$ cat src/rtl/fir_pkg.sv
// Shared constants and FSM state type for the 8-tap sequential FIR MAC engine.
package fir_pkg;

    localparam int TAPS       = 8;
    localparam int ADDR_WIDTH = 3;

    // Three guard bits cover the sum of eight full-precision products.
    function automatic int acc_width(input int data_w, input int coeff_w);
        return data_w + coeff_w + 3;
    endfunction

    typedef enum logic [1:0] {
        IDLE = 2'd0,
        RUN  = 2'd1,
        LAST = 2'd2,
        OUT  = 2'd3
    } fir_state_t;

endpackage

$ cat src/rtl/fir_delay_line.sv
// Sample delay line: TAPS stages, x[0] newest, shifts on shift_en, all taps exposed flat.
module fir_delay_line
    import fir_pkg::*;
#(
    parameter int data_width = 8
) (
    input  logic                           clock,
    input  logic                           reset,
    input  logic                           shift_en,
    input  logic [data_width-1:0]          din,
    output logic [TAPS*data_width-1:0]     taps
);

    logic [TAPS*data_width-1:0] taps_q, taps_d;

    always_comb begin
        taps_d = taps_q;
        if (shift_en) begin
            taps_d = {taps_q[(TAPS-1)*data_width-1:0], din};
        end
    end

    always_ff @(posedge clock or posedge reset) begin
        if (reset) begin
            taps_q <= '0;
        end else begin
            taps_q <= taps_d;
        end
    end

    assign taps = taps_q;

endmodule

$ cat src/rtl/fir_mac.sv
// Sequential 8-tap FIR multiply-accumulate engine reading coefficients from a registered ROM.
// Optional output clamping is enabled by defining FIR_MAC_SAT_EN; otherwise the result wraps.
module fir_mac
    import fir_pkg::*;
#(
    parameter int data_width  = 8,
    parameter int coeff_width = 8,
    parameter int out_width   = 16
) (
    input  logic                   clock,
    input  logic                   reset,
    input  logic                   in_valid,
    output logic                   in_ready,
    input  logic [data_width-1:0]  in_data,
    output logic                   rom_en,
    output logic [ADDR_WIDTH-1:0]  rom_addr,
    input  logic [coeff_width-1:0] rom_out,
    output logic                   out_valid,
    input  logic                   out_ready,
    output logic [out_width-1:0]   out_data,
    output logic [1:0]             dbg_state
);

    localparam int ACC_W  = acc_width(data_width, coeff_width);
    localparam int PROD_W = data_width + coeff_width;

    // Handshakes: a transfer happens on a rising edge where valid && ready; valid and
    // payload are held stable by the sender until that edge, ready may depend on state only.

    fir_state_t                state_q, state_d;
    logic [ADDR_WIDTH-1:0]     cnt_q, cnt_d;
    logic signed [ACC_W-1:0]   acc_q, acc_d;
    logic [out_width-1:0]      out_q, out_d;

    logic                      shift_en;
    logic [TAPS*data_width-1:0] taps;
    logic [ADDR_WIDTH-1:0]     sel;
    logic signed [data_width-1:0]  x_sel;
    logic signed [PROD_W-1:0]  prod;
    logic signed [ACC_W-1:0]   acc_sum;
    logic [out_width-1:0]      result;

    fir_delay_line #(.data_width(data_width)) u_delay (
        .clock    (clock),
        .reset    (reset),
        .shift_en (shift_en),
        .din      (in_data),
        .taps     (taps)
    );

    // ROM data lags the address by one cycle; in LAST the counter has wrapped to 0, so sel = 7.
    assign sel     = cnt_q - 1'b1;
    assign x_sel   = taps[sel*data_width +: data_width];
    assign prod    = x_sel * $signed(rom_out);
    assign acc_sum = acc_q + {{(ACC_W-PROD_W){prod[PROD_W-1]}}, prod};

`ifdef FIR_MAC_SAT_EN
    localparam logic signed [ACC_W-1:0] SAT_MAX = ACC_W'((64'sd1 <<< (out_width-1)) - 64'sd1);
    localparam logic signed [ACC_W-1:0] SAT_MIN = ACC_W'(-(64'sd1 <<< (out_width-1)));

    always_comb begin
        result = acc_sum[out_width-1:0];
        if (acc_sum > SAT_MAX) begin
            result = SAT_MAX[out_width-1:0];
        end else if (acc_sum < SAT_MIN) begin
            result = SAT_MIN[out_width-1:0];
        end
    end
`else
    assign result = acc_sum[out_width-1:0];
`endif

    always_comb begin
        state_d   = state_q;
        cnt_d     = cnt_q;
        acc_d     = acc_q;
        out_d     = out_q;
        shift_en  = 1'b0;
        in_ready  = 1'b0;
        out_valid = 1'b0;
        rom_en    = 1'b0;
        rom_addr  = '0;
        unique case (state_q)
            IDLE: begin
                in_ready = 1'b1;
                if (in_valid) begin
                    shift_en = 1'b1;
                    acc_d    = '0;
                    cnt_d    = '0;
                    state_d  = RUN;
                end
            end
            RUN: begin
                rom_en   = 1'b1;
                rom_addr = cnt_q;
                if (cnt_q != '0) begin
                    acc_d = acc_sum;
                end
                cnt_d = cnt_q + 1'b1;
                if (cnt_q == ADDR_WIDTH'(TAPS-1)) begin
                    state_d = LAST;
                end
            end
            LAST: begin
                acc_d   = acc_sum;
                out_d   = result;
                state_d = OUT;
            end
            OUT: begin
                out_valid = 1'b1;
                if (out_ready) begin
                    state_d = IDLE;
                end
            end
            default: state_d = IDLE;
        endcase
    end

    always_ff @(posedge clock or posedge reset) begin
        if (reset) begin
            state_q <= IDLE;
            cnt_q   <= '0;
            acc_q   <= '0;
            out_q   <= '0;
        end else begin
            state_q <= state_d;
            cnt_q   <= cnt_d;
            acc_q   <= acc_d;
            out_q   <= out_d;
        end
    end

    assign out_data  = out_q;
    assign dbg_state = state_q;

endmodule

$ cat config.mk
export PLATFORM = ihp-sg13g2
export DESIGN_NAME = fir_mac
export DESIGN_NICKNAME = d
export VERILOG_FILES = /design/src/rtl/fir_pkg.sv /design/src/rtl/fir_delay_line.sv /design/src/rtl/fir_mac.sv
export SDC_FILE = /design/constraint.sdc
export NUM_CORES = 1
export LEC_CHECK = 0
export BUFFER_PORTS_ARGS = -buffer_cell sg13g2_buf_1
export CAP_MARGIN = 15
export CORE_ASPECT_RATIO = 0.6
export CORE_MARGIN = 35
export CORE_UTILIZATION = 40
export DETAILED_ROUTE_END_ITERATION = 8
export GPL_TIMING_DRIVEN = 0
export PLACE_DENSITY = 0.61
export SLEW_MARGIN = 20
export SYNTH_ARGS = -nofsm -noshare
export SYNTH_HDL_FRONTEND = slang
export SYNTH_SLANG_ARGS = --single-unit
$ cat constraint.sdc
create_clock -name clock -period 4.6 [get_ports clock]
set_input_delay 0.92 -clock clock [delete_from_list [all_inputs] [get_ports clock]]
set_output_delay 0.92 -clock clock [all_outputs]
set_load 0.01 [all_outputs]
# Word level (Yosys, flattened, before mapping)

Cells that the tools add are included.

Latch bits: 0
Logic and storage cells: 40
Register bits: 104
Bits of input ports: 20
Memories kept: 0
Bits in read-only memories: 0
Output and inout port bits: 24
Memory bits (writable): 0

Mux-type cells: 15
Multipliers: 1
Divide/modulo/power cells: 0
Reduce and logical (&&, ||, !) cells: 7
Magnitude comparators: 0
Shifts and indexed selects: 1
Bitwise logic cells: 0
$add $sub $neg: 3
Equal/unequal tests: 8

Operator list:

| kind                                                 | number |
|---|---|
| variable part select 64 x 7 -> 8 bit                 | 1 |
| case mux 19 bit (3 select lines)                     | 1 |
| two-way mux 19 bit                                   | 2 |
| adder 19 bit                                         | 1 |
| multiplier 8 x 8 -> 16 bit                           | 1 |
| inequality test 2 bit (second input constant)        | 4 |
| case mux 2 bit (4 select lines)                      | 1 |
| two-way mux 2 bit                                    | 3 |
| two-way mux 3 bit                                    | 2 |
| case mux 3 bit (2 select lines)                      | 1 |
| AND reduction 3 bit                                  | 2 |
| nonzero test 3 bit                                   | 2 |
| two-way mux 1 bit                                    | 5 |
| equality test 2 bit (second input constant)          | 2 |
| adder 3 x 1 -> 3 bit (second input constant)         | 1 |
| equality test 3 bit (second input constant)          | 1 |
| subtractor 3 x 1 -> 3 bit (second input constant)    | 1 |
| equality test 2 x 1 -> 1 bit (second input constant) | 1 |
| zero test 2 bit                                      | 1 |
| AND reduction 2 bit                                  | 1 |
| nonzero test 2 bit                                   | 1 |

# Logic depth before layout (Yosys ltp)

Gate-level depths: netlist of the first run.

Word-level depth: 6
Depth in mapped cells: 29

# Cells and area by module

Synthesis of the first run repeated with hierarchy kept, for this count alone.

Cells, all modules: 1142
Area total of the unflattened synthesis: 16379.3 um2

Modules (own cells, without submodules):

| module         | cells an instance | sequential area each (um2) | times used | area each (um2) |
|---|---|---|---|---|
| fir_mac        | 1006              | 1812.6                     | 1          | 11752.5 |
| fir_delay_line | 136               | 3135.3                     | 1          | 4626.7 |

# Worst setup path before layout of the first run

Ideal clock, no wire load.

Path type: input port to flip-flop
Start: input rom_out[3]
End: register out_q[15], in the netlist out_data[15]
Required time: 4472 ps
Library setup time: 128 ps
Arrival time: 3862 ps
Buffers on the path: 2
Path slack: 610 ps
Stages: 22
Cell sequence: buf_2 -> nand3_1 -> a221oi_1 -> or3_1 -> buf_2 -> nand4_1 -> xor2_1 -> xnor2_1 -> xnor2_1 -> xnor2_1 -> mux2_1 -> o21ai_1 -> nand4_1 -> nand3_1 -> a221oi_1 -> a221oi_1 -> o21ai_1 -> a22oi_1 -> or3_1 -> a22oi_1 -> xor2_1 -> o21ai_1

Word-level cells in the longest chain between the ends: 2

RTL lines:

| item                       | RTL line       | text |
|---|---|---|
| from (decl)                | fir_mac.sv:17  | `input logic [coeff_width-1:0] rom_out,` |
| multiplier 8 x 8 -> 16 bit | fir_mac.sv:54  | `assign prod = x_sel * $signed(rom_out);` |
| adder 19 bit               | fir_mac.sv:55  | `assign acc_sum = acc_q + {{(ACC_W-PROD_W){prod[PROD_W-1]}}, prod};` |
| to (signal assigned)       | fir_mac.sv:129 | `out_q <= out_d;` |
| to (decl)                  | fir_mac.sv:33  | `logic [out_width-1:0] out_q, out_d;` |

No other way between the ends.
A chain may end at the register's enable or synchronous reset.

# Worst setup path after layout of the first run

Start: input rom_out[1]
End: register out_q[15], in the netlist out_data[15]

The elaborated chain is that of the path after synthesis.

==> flow_summary.rst, run 1 <==
.. list-table::
   :header-rows: 1

   * - Metric
     - Value
   * - Outcome
     - finished, violations left
   * - Violations in the final reports
     - max-fanout violations
   * - Gate count after technology mapping
     - 1,223
   * - Pins over their fanout limit
     - 1
   * - Synth Area per Inst
     - 14.0 µm²
   * - Final period util
     - 96.5%
   * - Vias in the first global route
     - about 9,700
   * - Final-layout setup total negative slack
     - 0 ns
   * - Wire length per cell after detailed routing
     - 30.3 µm
   * - Worst skew pair latency
     - ~0.31 ns
   * - Largest fanout on the critical path
     - 8
   * - 1st-iter DRT viols
     - ~510
   * - TritonCTS clock tree
     - done
   * - Pre-antenna DRT Iters
     - 5
   * - Number of rows created at floorplan
     - a little over 40
   * - Antenna fix cells
     - 0
   * - Register Area
     - approximately 4900 µm²
   * - DR DRC count
     - 0
   * - Buffers from clock root to sink, at most
     - 2
   * - Placed instance count
     - ~1,300
   * - Critical-path top delay cell
     - sg13g2_a221oi_1
   * - Setup violation total in the final timing report
     - 0
   * - H-tree depth
     - 4
   * - Nets in the synthesized netlist
     - around 1,200
   * - Netlist cell types
     - just over 40
   * - Register-to-register path setup slack
     - roughly 0.20 ns
   * - Top-area cell type share of the netlist area
     - between 20% and 30%
   * - Initial antenna violation count
     - 0
   * - WP data required
     - 4.78 ns
   * - # Max-Cap Violations
     - 0
   * - Endpoint of the lowest-slack register-to-register path
     - out_data[15]
   * - Post-DR vias/cell
     - 6.62
   * - Detailed-route via count
     - around 9,600
   * - Main synth FF type
     - sg13g2_dfrbpq_1
   * - Port Buffers
     - 40
   * - Estimated wirelength of the detail-placed design
     - 35,000 µm
   * - Width of the chip
     - about 340 µm
   * - Count of final hold-check violations
     - 0
   * - Global-route usage over all layers
     - 7.20%
   * - Area occupied by multi-input gates
     - 11,100 µm²
   * - Total Die Area
     - between 70,000 and 80,000 µm²
   * - Normalized max-slew margin
     - between 80% and 90%
   * - GPL Wtd Cong
     - roughly 0.52
   * - Instance area at placement
     - about 18,000 µm²
   * - Number of buffer and inverter instances along the worst setup path
     - 7
   * - Max incr delay on CP
     - 0.23 ns
   * - Number of top-level design ports
     - 44
   * - Reg-to-Reg Start
     - cnt_q[2]
   * - Clock transition at the register clock pins on the worst setup and hold paths after CTS
     - about 0.030 ns
   * - Sort of element at the start of the critical path
     - input port
   * - Cell occurring most often along the worst timing path
     - sg13g2_buf_1
   * - Worst setup path start
     - rom_out[1]
   * - First-pass GRT wire length
     - between 60,000 and 70,000 µm
   * - Netlist area before placement
     - 17,200 µm²
   * - Cells taking the most area after synthesis
     - sg13g2_dfrbpq_1 29%, sg13g2_mux2_1 9.9%, sg13g2_xnor2_1 7.5%
   * - Initial core utilization
     - approximately 41%
   * - CP Capture Type
     - flip-flop
   * - Area growth, synth to finish
     - 15.3%
   * - Worst path depth
     - 27
   * - Share of post-route cells with drive strength above 1
     - roughly 11%
   * - CP Data Arrival Time
     - around 4.6 ns
   * - Kind of cell adding the most delay to the critical path
     - compound AO/OA/AOI/OAI gates
   * - Largest clock skew in the final design
     - 0.00904 ns
   * - Startpoint of the worst hold path
     - out_data[9]
   * - Cells on Worst Hold Path
     - 2
   * - Final period demand of the worst path
     - approximately 4.4 ns
   * - Total core area
     - roughly 41,000 µm²
   * - Slew Viols, Final
     - 0
   * - Worst setup path class
     - in2reg
   * - Post-Layout Cell Count
     - roughly 1,500
   * - Proportion of synthesized chip area in sequential cells
     - 28.8%
   * - Actual slew at the worst max-slew pin
     - 0.346 ns
   * - Total congestion overflow
     - 0
   * - Flop and latch count out of synthesis
     - slightly above 100
   * - Maximum clock frequency
     - between 0.2 and 0.25 GHz
   * - CTS buffer count
     - 17
   * - Pin count of the biggest net entering global routing
     - 17
   * - YS warnings
     - 1
   * - Number of inserted filler cells in the final layout
     - about 2,500
   * - Root Driver
     - sg13g2_buf_8
   * - Type of the tightest min-delay check
     - reg2reg
   * - Vertical die dimension
     - 230 µm
   * - Hold worst-path end
     - out_data[9]
   * - Yosys top cell by area
     - sg13g2_dfrbpq_1
   * - Count of cells along the worst register-to-register path
     - 33
   * - Drt total wl
     - approximately 44,000 µm
   * - Post-route cell area
     - a little under 20,000 µm²
   * - Clk sinks
     - 101
   * - Inserted tap cell count
     - 0
   * - Residual antenna-violating net count after detailed routing
     - 0
   * - Post-layout net count
     - roughly 1,500
-- cells by family after synthesis --
family / Yosys count / synth area share (%)
flip-flops: 101 / 28.8
XOR/XNOR: 125 / 10.6
multiplexers: 104 / 12.1
AND/OR/NAND/NOR: 441 / 22.6
AO/OA/AOI/OAI: 314 / 18.6
buffers and inverters: 138 / 7.34
-- worst max-delay path by stage --
stage	to	slack, ns
2_1_floorplan	out_data[15]	0.61
3_3_place_gp	out_data[15]	-0.40
3_5_place_dp	out_data[15]	-0.82
4_1_cts	out_data[15]	0.003
5_1_grt	out_data[15]	-0.07
6_report	out_data[15]	0.16
-- per-layer routing --
layer / global-route usage, % / up-vias / routed length [µm] / part of all wire, %
Metal5: 0.233 / - / 520 / 1.2
Metal4: 0.117 / 34 / 1330 / 3.0
Metal3: 14.9 / 307 / 23900 / 54
Metal2: 13.4 / 4446 / 18200 / 41
Metal1: - / 4826 / - / -
-- area by class of cell --
| class | count | area share (%) |
|---|---|---|
| buffer | 94 | 5.19 |
| clock inverter | 11 | 0.303 |
| timing repair buffer | 203 | 8.41 |
| clock buffer | 17 | 3.79 |
| multi-input combinational | 984 | 56.1 |
| inverter | 42 | 1.19 |
| sequential | 101 | 25.0 |
-- layout by cell type (no fill, tap or decap), drive strengths merged --
cell type  netlist  routed
nand3           42      42
or2             21      21
mux2            95      95
and4             4       4
or4              3       3
nand3b           5       5
nand4           12      12
mux4             9       9
a22oi           32      32
nor3            35      35
a221oi          30      30
nand2          138     138
and3            11      11
xor2            36      36
nor4            16      16
or3             13      13
inv             42      53
a21oi           86      86
buf             96     314
a21o            27      27
nor2            77      77
and2            28      28
nand2b          24      24
xnor2           89      89
nor2b           12      12
dfrbpq         101     101
o21ai          139     139
-- synthesized netlist by cell type (3+ instances only) --
cell	count
sg13g2_nand2_1	135
sg13g2_buf_4	14
sg13g2_xnor2_1	89
sg13g2_nor2_1	74
sg13g2_mux4_1	9
sg13g2_and3_1	10
sg13g2_nor3_2	3
sg13g2_a21o_1	25
sg13g2_a21oi_2	4
sg13g2_buf_2	21
sg13g2_and2_1	28
sg13g2_inv_1	40
sg13g2_or3_1	13
sg13g2_dfrbpq_1	101
sg13g2_and4_1	4
sg13g2_a21oi_1	82
sg13g2_xor2_1	36
sg13g2_nor4_1	14
sg13g2_buf_8	7
sg13g2_nand3b_1	5
sg13g2_buf_1	52
sg13g2_nor3_1	32
sg13g2_a221oi_1	30
sg13g2_or2_1	21
sg13g2_mux2_1	94
sg13g2_a22oi_1	32
sg13g2_nor2b_1	12
sg13g2_nand2b_1	23
sg13g2_o21ai_1	139
sg13g2_nand4_1	12
sg13g2_nand3_1	42
sg13g2_or4_1	3
sg13g2_nand2_2	3
sg13g2_nor2_2	3
-- state kept, by name, summed over array words and instances, names as in the netlist --
| name | cells |
|---|---|
| acc_q | 16 |
| cnt_q | 3 |
| dbg_state | 2 |
| u_delay.taps | 64 |
| out_data | 16 |
-- timing repair --
| action | CTS | global route |
|---|---|---|
| pin swaps | 14 | 69 |
| setup buffers | 19 | 69 |
| endpoints found under the setup margin | 10 | 6 |
| hold buffers | 0 | 0 |
| endpoints found under the hold margin | 0 | 0 |
| resized for setup | 20 | 64 |
-- per-stage QoR --
step	utilization, %	worst slack, ns	hold WS [ns]
after floorplan	-	0.610	0.263
after global placement	42.2	-0.402	0.273
after detailed placement	43.5	-0.816	0.274
after CTS	46.0	0.00260	0.284
after global routing	47.8	-0.0700	0.300
final	47.8	0.159	0.280
-- worst min-delay path, delay by kind of cell, from the launching register on --
kind / cells / cell delay [ns]
AND/OR/NAND/NOR: 1 / 0.04
flip-flops: 1 / 0.17
AO/OA/AOI/OAI: 1 / 0.04
Power of run 1 is not shown: default switching activity piles up to over one toggle a cycle in this logic, so the estimate is an artifact.
==> inputs of run 2 (changes only) <==
- PLACE_DENSITY: 0.61 -> 0.57
==> run 2 against run 1 <==
- the run still ends with max-fanout violations unresolved
- highest routed layer unchanged
- critical path depth up 1
- first-iteration DRC count is 16% lower
- worst hold slack gained 0.0027 ns
- sequential cell count did not move
- critical endpoint unchanged
- register-to-register slack worse by 0.03 ns
- via count fell by 3.0%
==> flow_summary.rst, run 2 (same netlist as run 1, synthesis figures left out) <==
.. list-table::
   :header-rows: 1

   * - Metric
     - Value
   * - Outcome
     - finished, violations left
   * - Violations in the final reports
     - max-fanout violations
   * - Wire length per cell after detailed routing
     - 30.5 µm (+0.67%)
   * - Normalized max-slew margin
     - 86.1% (about the same)
   * - Count of final hold-check violations
     - 0 (unchanged)
   * - CTS buffer count
     - 17 (unchanged)
   * - Width of the chip
     - 337 µm (unchanged)
   * - Post-DR vias/cell
     - 6.46 (-2.4%)
   * - Estimated wirelength of the detail-placed design
     - 35,500 µm (+1.6%)
   * - Instance area at placement
     - 18,000 µm² (about the same)
   * - Post-layout net count
     - 1,454 (-0.62%)
   * - Register-to-register path setup slack
     - 0.17 ns (-0.03 ns)
   * - Port Buffers
     - 40 (unchanged)
   * - Setup violation total in the final timing report
     - 0 (unchanged)
   * - H-tree depth
     - 4 (unchanged)
   * - Placed instance count
     - 1,340 (+0.15%)
   * - Global-route usage over all layers
     - 7.19% (-0.014 points)
   * - Total of hold buffers inserted after clock tree synthesis
     - 0 (unchanged)
   * - Vias in the first global route
     - 9,457 (-2.3%)
   * - Root Driver
     - sg13g2_buf_8
   * - Residual antenna-violating net count after detailed routing
     - 0 (unchanged)
   * - Total core area
     - 41,400 µm² (unchanged)
   * - Clock transition at the register clock pins on the worst setup and hold paths after CTS
     - 0.03 ns (about the same)
   * - Number of rows created at floorplan
     - 41 (unchanged)
   * - # Max-Cap Violations
     - 0 (unchanged)
   * - Worst setup path class
     - in2reg
   * - First-pass GRT wire length
     - 65,900 µm (-0.56%)
   * - Worst skew pair latency
     - 0.31 ns (about the same)
   * - Type of the tightest min-delay check
     - reg2reg
   * - Slew Viols, Final
     - 0 (unchanged)
   * - Drt total wl
     - 44,000 µm (about the same)
   * - Detailed-route via count
     - 9,326 (-3.0%)
   * - Area growth, synth to finish
     - 15.2%
   * - Pin count of the biggest net entering global routing
     - 17 (unchanged)
   * - Startpoint of the worst hold path
     - out_data[12]
   * - Antenna fix cells
     - 0 (unchanged)
   * - WP data required
     - 4.78 ns (about the same)
   * - Number of top-level design ports
     - 44 (unchanged)
   * - TritonCTS clock tree
     - done
   * - Pre-antenna DRT Iters
     - 5 (unchanged)
   * - Final period demand of the worst path
     - 4.48 ns (+0.0363 ns)
   * - Final period util
     - 97.3% (+0.79 points)
   * - Finished Core Util
     - 47.8% (-0.066 points)
   * - Reg-to-Reg Start
     - cnt_q[1]
   * - CP Capture Type
     - flip-flop
   * - Post-Layout Cell Count
     - 1,443 (-0.62%)
   * - CP Data Arrival Time
     - 4.66 ns (+0.04 ns)
   * - Share of post-route cells with drive strength above 1
     - 10.9% (-0.14 points)
   * - Vertical die dimension
     - 230 µm (unchanged)
   * - Sort of element at the start of the critical path
     - input port
   * - Cells on Worst Hold Path
     - 2 (unchanged)
   * - Largest fanout on the critical path
     - 8 (unchanged)
   * - Initial antenna violation count
     - 0 (unchanged)
   * - Inserted tap cell count
     - 0 (unchanged)
   * - Total Die Area
     - 77,700 µm² (unchanged)
   * - Largest clock skew in the final design
     - 0.0103 ns (+0.00123 ns)
   * - Post-route cell area
     - 19,800 µm² (-0.14%)
   * - Maximum clock frequency
     - 0.223 GHz (-0.81%)
   * - DR DRC count
     - 0 (unchanged)
   * - Worst setup path start
     - rom_out[3]
   * - Pins over their fanout limit
     - 1 (unchanged)
   * - Most common library cell in the layout ignoring fill and taps
     - sg13g2_buf_1
   * - 1st-iter DRT viols
     - 432 (-16%)
   * - GPL Wtd Cong
     - 0.512 (-1.5%)
   * - Count of cells along the worst register-to-register path
     - 33 (unchanged)
   * - Total congestion overflow
     - 0 (unchanged)
   * - Most frequent cells in the layout
     - 195 x sg13g2_buf_1, 139 x sg13g2_o21ai_1, 131 x sg13g2_nand2_1
   * - Initial core utilization
     - 41.5% (unchanged)
   * - Clk sinks
     - 101 (unchanged)
   * - Buffers from clock root to sink, at most
     - 2 (unchanged)
   * - Flip-flop count of the largest register after layout
     - 64 (unchanged)
   * - Actual slew at the worst max-slew pin
     - 0.348 ns (+0.00155 ns)
-- run 2: timing repair --
action,4_1_cts,5_1_grt
pin swaps,21,68
endpoints found under the setup margin,10,8
resized for setup,17,70
setup buffers,22,54
-- run 2: worst paths after layout --
kind | end
worst min register to register | out_data[12]
worst max-delay path | out_data[15]
worst min-delay path | out_data[12]
max in group asynchronous | acc_q[1]
worst max register to register | out_data[15]
min in group asynchronous | out_data[8]
-- run 2: area by class of cell --
class / count / area, µm²
fill: 2534 / 21600
multi-input combinational: 984 / 11100
sequential: 101 / 4950
timing repair buffer: 193 / 1630
buffer: 95 / 1050
clock buffer: 17 / 749
inverter: 42 / 236
clock inverter: 11 / 59.9
-- run 2: through the flow --
step	TNS, ns	hold WS, ns	setup WS, ns
floorplan	0	0.263	0.610
global placement	-0.914	0.273	-0.406
detailed placement	-4.37	0.275	-0.886
CTS	0	0.284	0.000218
global route	-0.0680	0.292	-0.0478
finish	0	0.283	0.123
-- run 2: per-layer routing --
layer   routed length, µm  vias to the layer above  share of wire, %  GRT usage (%)
Metal5                614                        -               1.4          0.286
Metal4                883                       33               2.0         0.0372
Metal3              24500                      208                56           15.1
Metal2              18000                     4289                41           13.0
Metal1                  -                     4796                 -              -
-- run 2: worst max-delay path, cell delays in order --
cell and delay [ns]:
sg13g2_buf_1 0.09, sg13g2_buf_2 0.12, sg13g2_buf_2 0.15, sg13g2_inv_1 0.22, sg13g2_nor4_2 0.21, sg13g2_or3_1 0.17
sg13g2_and3_1 0.13, sg13g2_buf_2 0.09, sg13g2_o21ai_1 0.08, sg13g2_a21oi_2 0.11, sg13g2_xor2_1 0.18, sg13g2_xnor2_1 0.14
sg13g2_and4_2 0.21, sg13g2_o21ai_1 0.12, sg13g2_buf_1 0.10, sg13g2_buf_1 0.07, sg13g2_and2_1 0.08, sg13g2_o21ai_1 0.17
sg13g2_or2_1 0.16, sg13g2_a221oi_1 0.12, sg13g2_o21ai_1 0.21, sg13g2_buf_1 0.11, sg13g2_a21o_1 0.12, sg13g2_nand4_1 0.12
sg13g2_a22oi_1 0.15, sg13g2_buf_8 0.12, sg13g2_xor2_1 0.11, sg13g2_o21ai_1 0.06
Power of run 2 is left out for the same reason.
==> inputs of run 3 (changes only) <==
--- a/config.mk
+++ b/config.mk
@@ -6,4 +6,5 @@
 export NUM_CORES = 1
 export LEC_CHECK = 0
+export ABC_AREA = 1
 export BUFFER_PORTS_ARGS = -buffer_cell sg13g2_buf_1
 export CAP_MARGIN = 15
==> constraint.sdc (replaced) <==
create_clock -name clock -period 4.6 [get_ports clock]
set_input_delay 0.69 -clock clock [delete_from_list [all_inputs] [get_ports clock]]
set_output_delay 0.69 -clock clock [all_outputs]
set_load 0.005 [all_outputs]
==> run 3 against run 2 <==
- the run still ends with max-fanout violations unresolved
- sequential share of layout area up 6.5 points
- utilization down 1.6 points
- final area down 21%
- critical path depth up 9
- worst hold slack better by 0.0062 ns
- highest routed layer unchanged
==> flow_summary.rst, run 3 <==
.. list-table::
   :header-rows: 1

   * - Metric
     - Value
   * - Outcome
     - finished, violations left
   * - Violations in the final reports
     - max-fanout violations
   * - CP Data Arrival Time
     - 4.32 ns (-0.34 ns)
   * - Total of hold buffers inserted after clock tree synthesis
     - 0 (unchanged)
   * - Placed instance count
     - 1,247 (-6.9%)
   * - Largest clock skew in the final design
     - 0.0138 ns (+0.00356 ns)
   * - Register-to-register path setup slack
     - 0.46 ns (+0.29 ns)
   * - Pre-antenna DRT Iters
     - 4 (-1)
   * - Netlist cell types
     - 26 (-37%)
   * - CTS buffer count
     - 17 (unchanged)
   * - Mux cell area share after synthesis
     - 1.40% (-11 points)
   * - Number of top-level design ports
     - 44 (unchanged)
   * - Inserted tap cell count
     - 0 (unchanged)
   * - Area growth, synth to finish
     - 10.3%
   * - Wire length per cell after detailed routing
     - 24.3 µm (-20%)
   * - Nets in the synthesized netlist
     - 1,179 (-5.1%)
   * - Vertical die dimension
     - 216 µm (-6.3%)
   * - Flip-flop count of the largest register after layout
     - 64 (unchanged)
   * - Antenna fix cells
     - 0 (unchanged)
   * - Worst setup path class
     - reg2reg
   * - # Max-Cap Violations
     - 0 (unchanged)
   * - Port Buffers
     - 41 (+2.5%)
   * - Cells taking the most area after synthesis
     - sg13g2_dfrbpq_1 35%, sg13g2_nand2_1 13%, sg13g2_xnor2_1 8.2%
   * - Reg-to-Reg Start
     - cnt_q[1]
   * - GPL Wtd Cong
     - 0.485 (-5.3%)
   * - Share of the synthesized area in compound gates (AO/OA/AOI/OAI)
     - 11.4% (-7.2 points)
   * - Number of rows created at floorplan
     - 37 (-9.8%)
   * - Endpoint of the lowest-slack register-to-register path
     - acc_q[15]
   * - Residual antenna-violating net count after detailed routing
     - 0 (unchanged)
   * - Buffers from clock root to sink, at most
     - 2 (unchanged)
   * - Count of final hold-check violations
     - 0 (unchanged)
   * - Netlist area before placement
     - 14,200 µm² (-17%)
   * - Clock transition at the register clock pins on the worst setup and hold paths after CTS
     - 0.03 ns (about the same)
   * - Total congestion overflow
     - 0 (unchanged)
   * - Hold worst-path end
     - u_delay.taps[12]
   * - Vias in the first global route
     - 7,586 (-20%)
   * - Clk sinks
     - 101 (unchanged)
   * - Simple-gate area share of the yosys netlist
     - 32.8% (+10 points)
   * - Most common library cell in the layout ignoring fill and taps
     - sg13g2_nand2_1
   * - Proportion of synthesized chip area in sequential cells
     - 34.8% (+6.0 points)
   * - Post-layout net count
     - 1,287 (-11%)
   * - Global-route usage over all layers
     - 6.16% (-1.0 points)
   * - Setup repair after global routing missed its margin
     - false
   * - Total Die Area
     - 67,700 µm² (-13%)
   * - Cell occurring most often along the worst timing path
     - sg13g2_nand2_1
   * - Most frequent cells in the layout
     - 259 x sg13g2_nand2_1, 157 x sg13g2_inv_1, 120 x sg13g2_nor2_1
   * - Register Area
     - 4950 µm² (about the same)
   * - CP Capture Type
     - flip-flop
   * - Main synth FF type
     - sg13g2_dfrbpq_1
   * - Synthesized-area fraction occupied by xor and xnor cells
     - 11.6% (+1.1 points)
   * - Maximum clock frequency
     - 0.242 GHz (+8.2%)
   * - Sort of element at the start of the critical path
     - flip-flop
   * - Number of inserted filler cells in the final layout
     - 2,148 (-15%)
   * - Final period util
     - 90.0% (-7.4 points)
   * - Post-route cell area
     - 15,700 µm² (-21%)
   * - Cells on Worst Hold Path
     - 2 (unchanged)
   * - Final period demand of the worst path
     - 4.14 ns (-0.340 ns)
   * - Flop and latch count out of synthesis
     - 101 (unchanged)
   * - Estimated wirelength of the detail-placed design
     - 25,600 µm (-28%)
   * - Most frequently used cell type in the post-synthesis netlist
     - sg13g2_nand2_1
   * - Initial core utilization
     - 41.8% (+0.34 points)
   * - Total core area
     - 34,000 µm² (-18%)
   * - First-pass GRT wire length
     - 48,600 µm (-26%)
   * - Gate count after technology mapping
     - 1,159 (-5.2%)
   * - Synth Area per Inst
     - 12.3 µm² (-13%)
   * - TritonCTS clock tree
     - done
   * - Initial antenna violation count
     - 0 (unchanged)
   * - Slew Viols, Final
     - 0 (unchanged)
   * - Width of the chip
     - 313 µm (-7.1%)
   * - Worst skew pair latency
     - 0.31 ns (about the same)
   * - Normalized max-slew margin
     - 86.5% (+0.40 points)
   * - Largest fanout on the critical path
     - 8 (unchanged)
   * - Pins over their fanout limit
     - 1 (unchanged)
   * - Most used standard cells in the synthesized netlist
     - 259 x sg13g2_nand2_1, 146 x sg13g2_inv_1, 121 x sg13g2_nor2_1
   * - Kind of cell adding the most delay to the critical path
     - simple AND/OR/NAND/NOR gates
   * - Final-layout setup total negative slack
     - 0 ns (unchanged)
   * - Max incr delay on CP
     - 0.23 ns (about the same)
   * - DR DRC count
     - 0 (unchanged)
   * - Actual slew at the worst max-slew pin
     - 0.338 ns (-0.0101 ns)
   * - Main combinational cell family by area after synthesis
     - simple AND/OR/NAND/NOR gates
   * - Post-DR vias/cell
     - 5.62 (-13%)
   * - 1st-iter DRT viols
     - 260 (-40%)
   * - Startpoint of the worst hold path
     - u_delay.taps[12]
   * - Critical-path top delay cell
     - sg13g2_dfrbpq_1
   * - Type of the tightest min-delay check
     - reg2reg
   * - Detailed-route via count
     - 7,169 (-23%)
   * - Share of post-route cells with drive strength above 1
     - 6.35% (-4.6 points)
   * - Drt total wl
     - 31,000 µm (-30%)
   * - WP data required
     - 4.78 ns (about the same)
   * - Yosys top cell by area
     - sg13g2_dfrbpq_1
   * - Final worst hold slack
     - 0.289 ns (+0.00619 ns)
   * - Post-Layout Cell Count
     - 1,276 (-12%)
   * - Number of buffer and inverter instances along the worst setup path
     - 6 (-3)
   * - Pin count of the biggest net entering global routing
     - 17 (unchanged)
   * - Top-area cell type share of the netlist area
     - 34.8% (+6.0 points)
   * - Count of cells along the worst register-to-register path
     - 37 (+12%)
   * - Instance area at placement
     - 14,800 µm² (-18%)
   * - Root Driver
     - sg13g2_buf_8
   * - H-tree depth
     - 4 (unchanged)
   * - Setup violation total in the final timing report
     - 0 (unchanged)
   * - YS warnings
     - 1 (unchanged)
   * - Area occupied by multi-input gates
     - 8130 µm² (-27%)
==> run 3: changes by cell type after synthesis, sizes merged, moves of 54 or more <==
cell   before  now
nand2     138  290
inv        42  147
mux2       95   11
buf        96   35
o21ai     139   80
nand3      42   98
nor2       77  131
==> run 3: routing by layer <==
| metal | vias to the layer above | routed length [µm] | GRT usage [%] |
|---|---|---|---|
| Metal4 | 2 | 328 | 0 |
| Metal5 | - | 6 | 0 |
| Metal2 | 3139 | 13600 | 12.1 |
| Metal3 | 87 | 17000 | 12.4 |
| Metal1 | 3941 | - | - |
==> run 3: tightest hold or removal path, delay by kind of cell, from the launching register on <==
family | cells | cell delay, ns
flip-flops | 1 | 0.17
AND/OR/NAND/NOR | 1 | 0.04
AO/OA/AOI/OAI | 1 | 0.04
==> run 3: worst max path at each step <==
stage                     slack (ns)        end  cells after the start  startpoint
after floorplan                 1.44  acc_q[14]                     24  rom_out[3]
after global placement          0.79  acc_q[14]                     34    cnt_q[0]
after detailed placement        0.37  acc_q[15]                     37    cnt_q[0]
after CTS                       0.33  acc_q[15]                     37    cnt_q[0]
after global routing            0.01  acc_q[15]                     39    cnt_q[1]
final                           0.46  acc_q[15]                     37    cnt_q[1]
==> run 3: cell families (layout without fill, tap and decap cells) <==
logic type	after synthesis	after routing
and+or+nand+nor	579	579
buffers and inverters	182	299
AOI/OAI and AO/OA	172	172
xor gates and xnor gates	114	114
DFF	101	101
muxes	11	11
==> run 3: stage by stage <==
stage | util, % | setup slack [ns]
2_1_floorplan | - | 1.44
5_1_grt | 46.1 | 0.0105
3_3_place_gp | 42.7 | 0.792
4_1_cts | 46.1 | 0.334
3_5_place_dp | 43.7 | 0.373
6_report | 46.1 | 0.462
==> run 3: final cells by class <==
class	instances	share of cell area [%]
timing repair buffer	89	4.17
inverter	147	5.12
clock buffer	17	4.78
sequential	101	31.6
multi-input combinational	876	51.9
buffer	35	2.12
clock inverter	11	0.382
==> run 3: repair_timing <==
action,4_1_cts,5_1_grt
setup buffers,0,1
gates resized for setup,0,5
endpoints found under the setup margin,0,5
Power of run 3 is left out for the same reason.
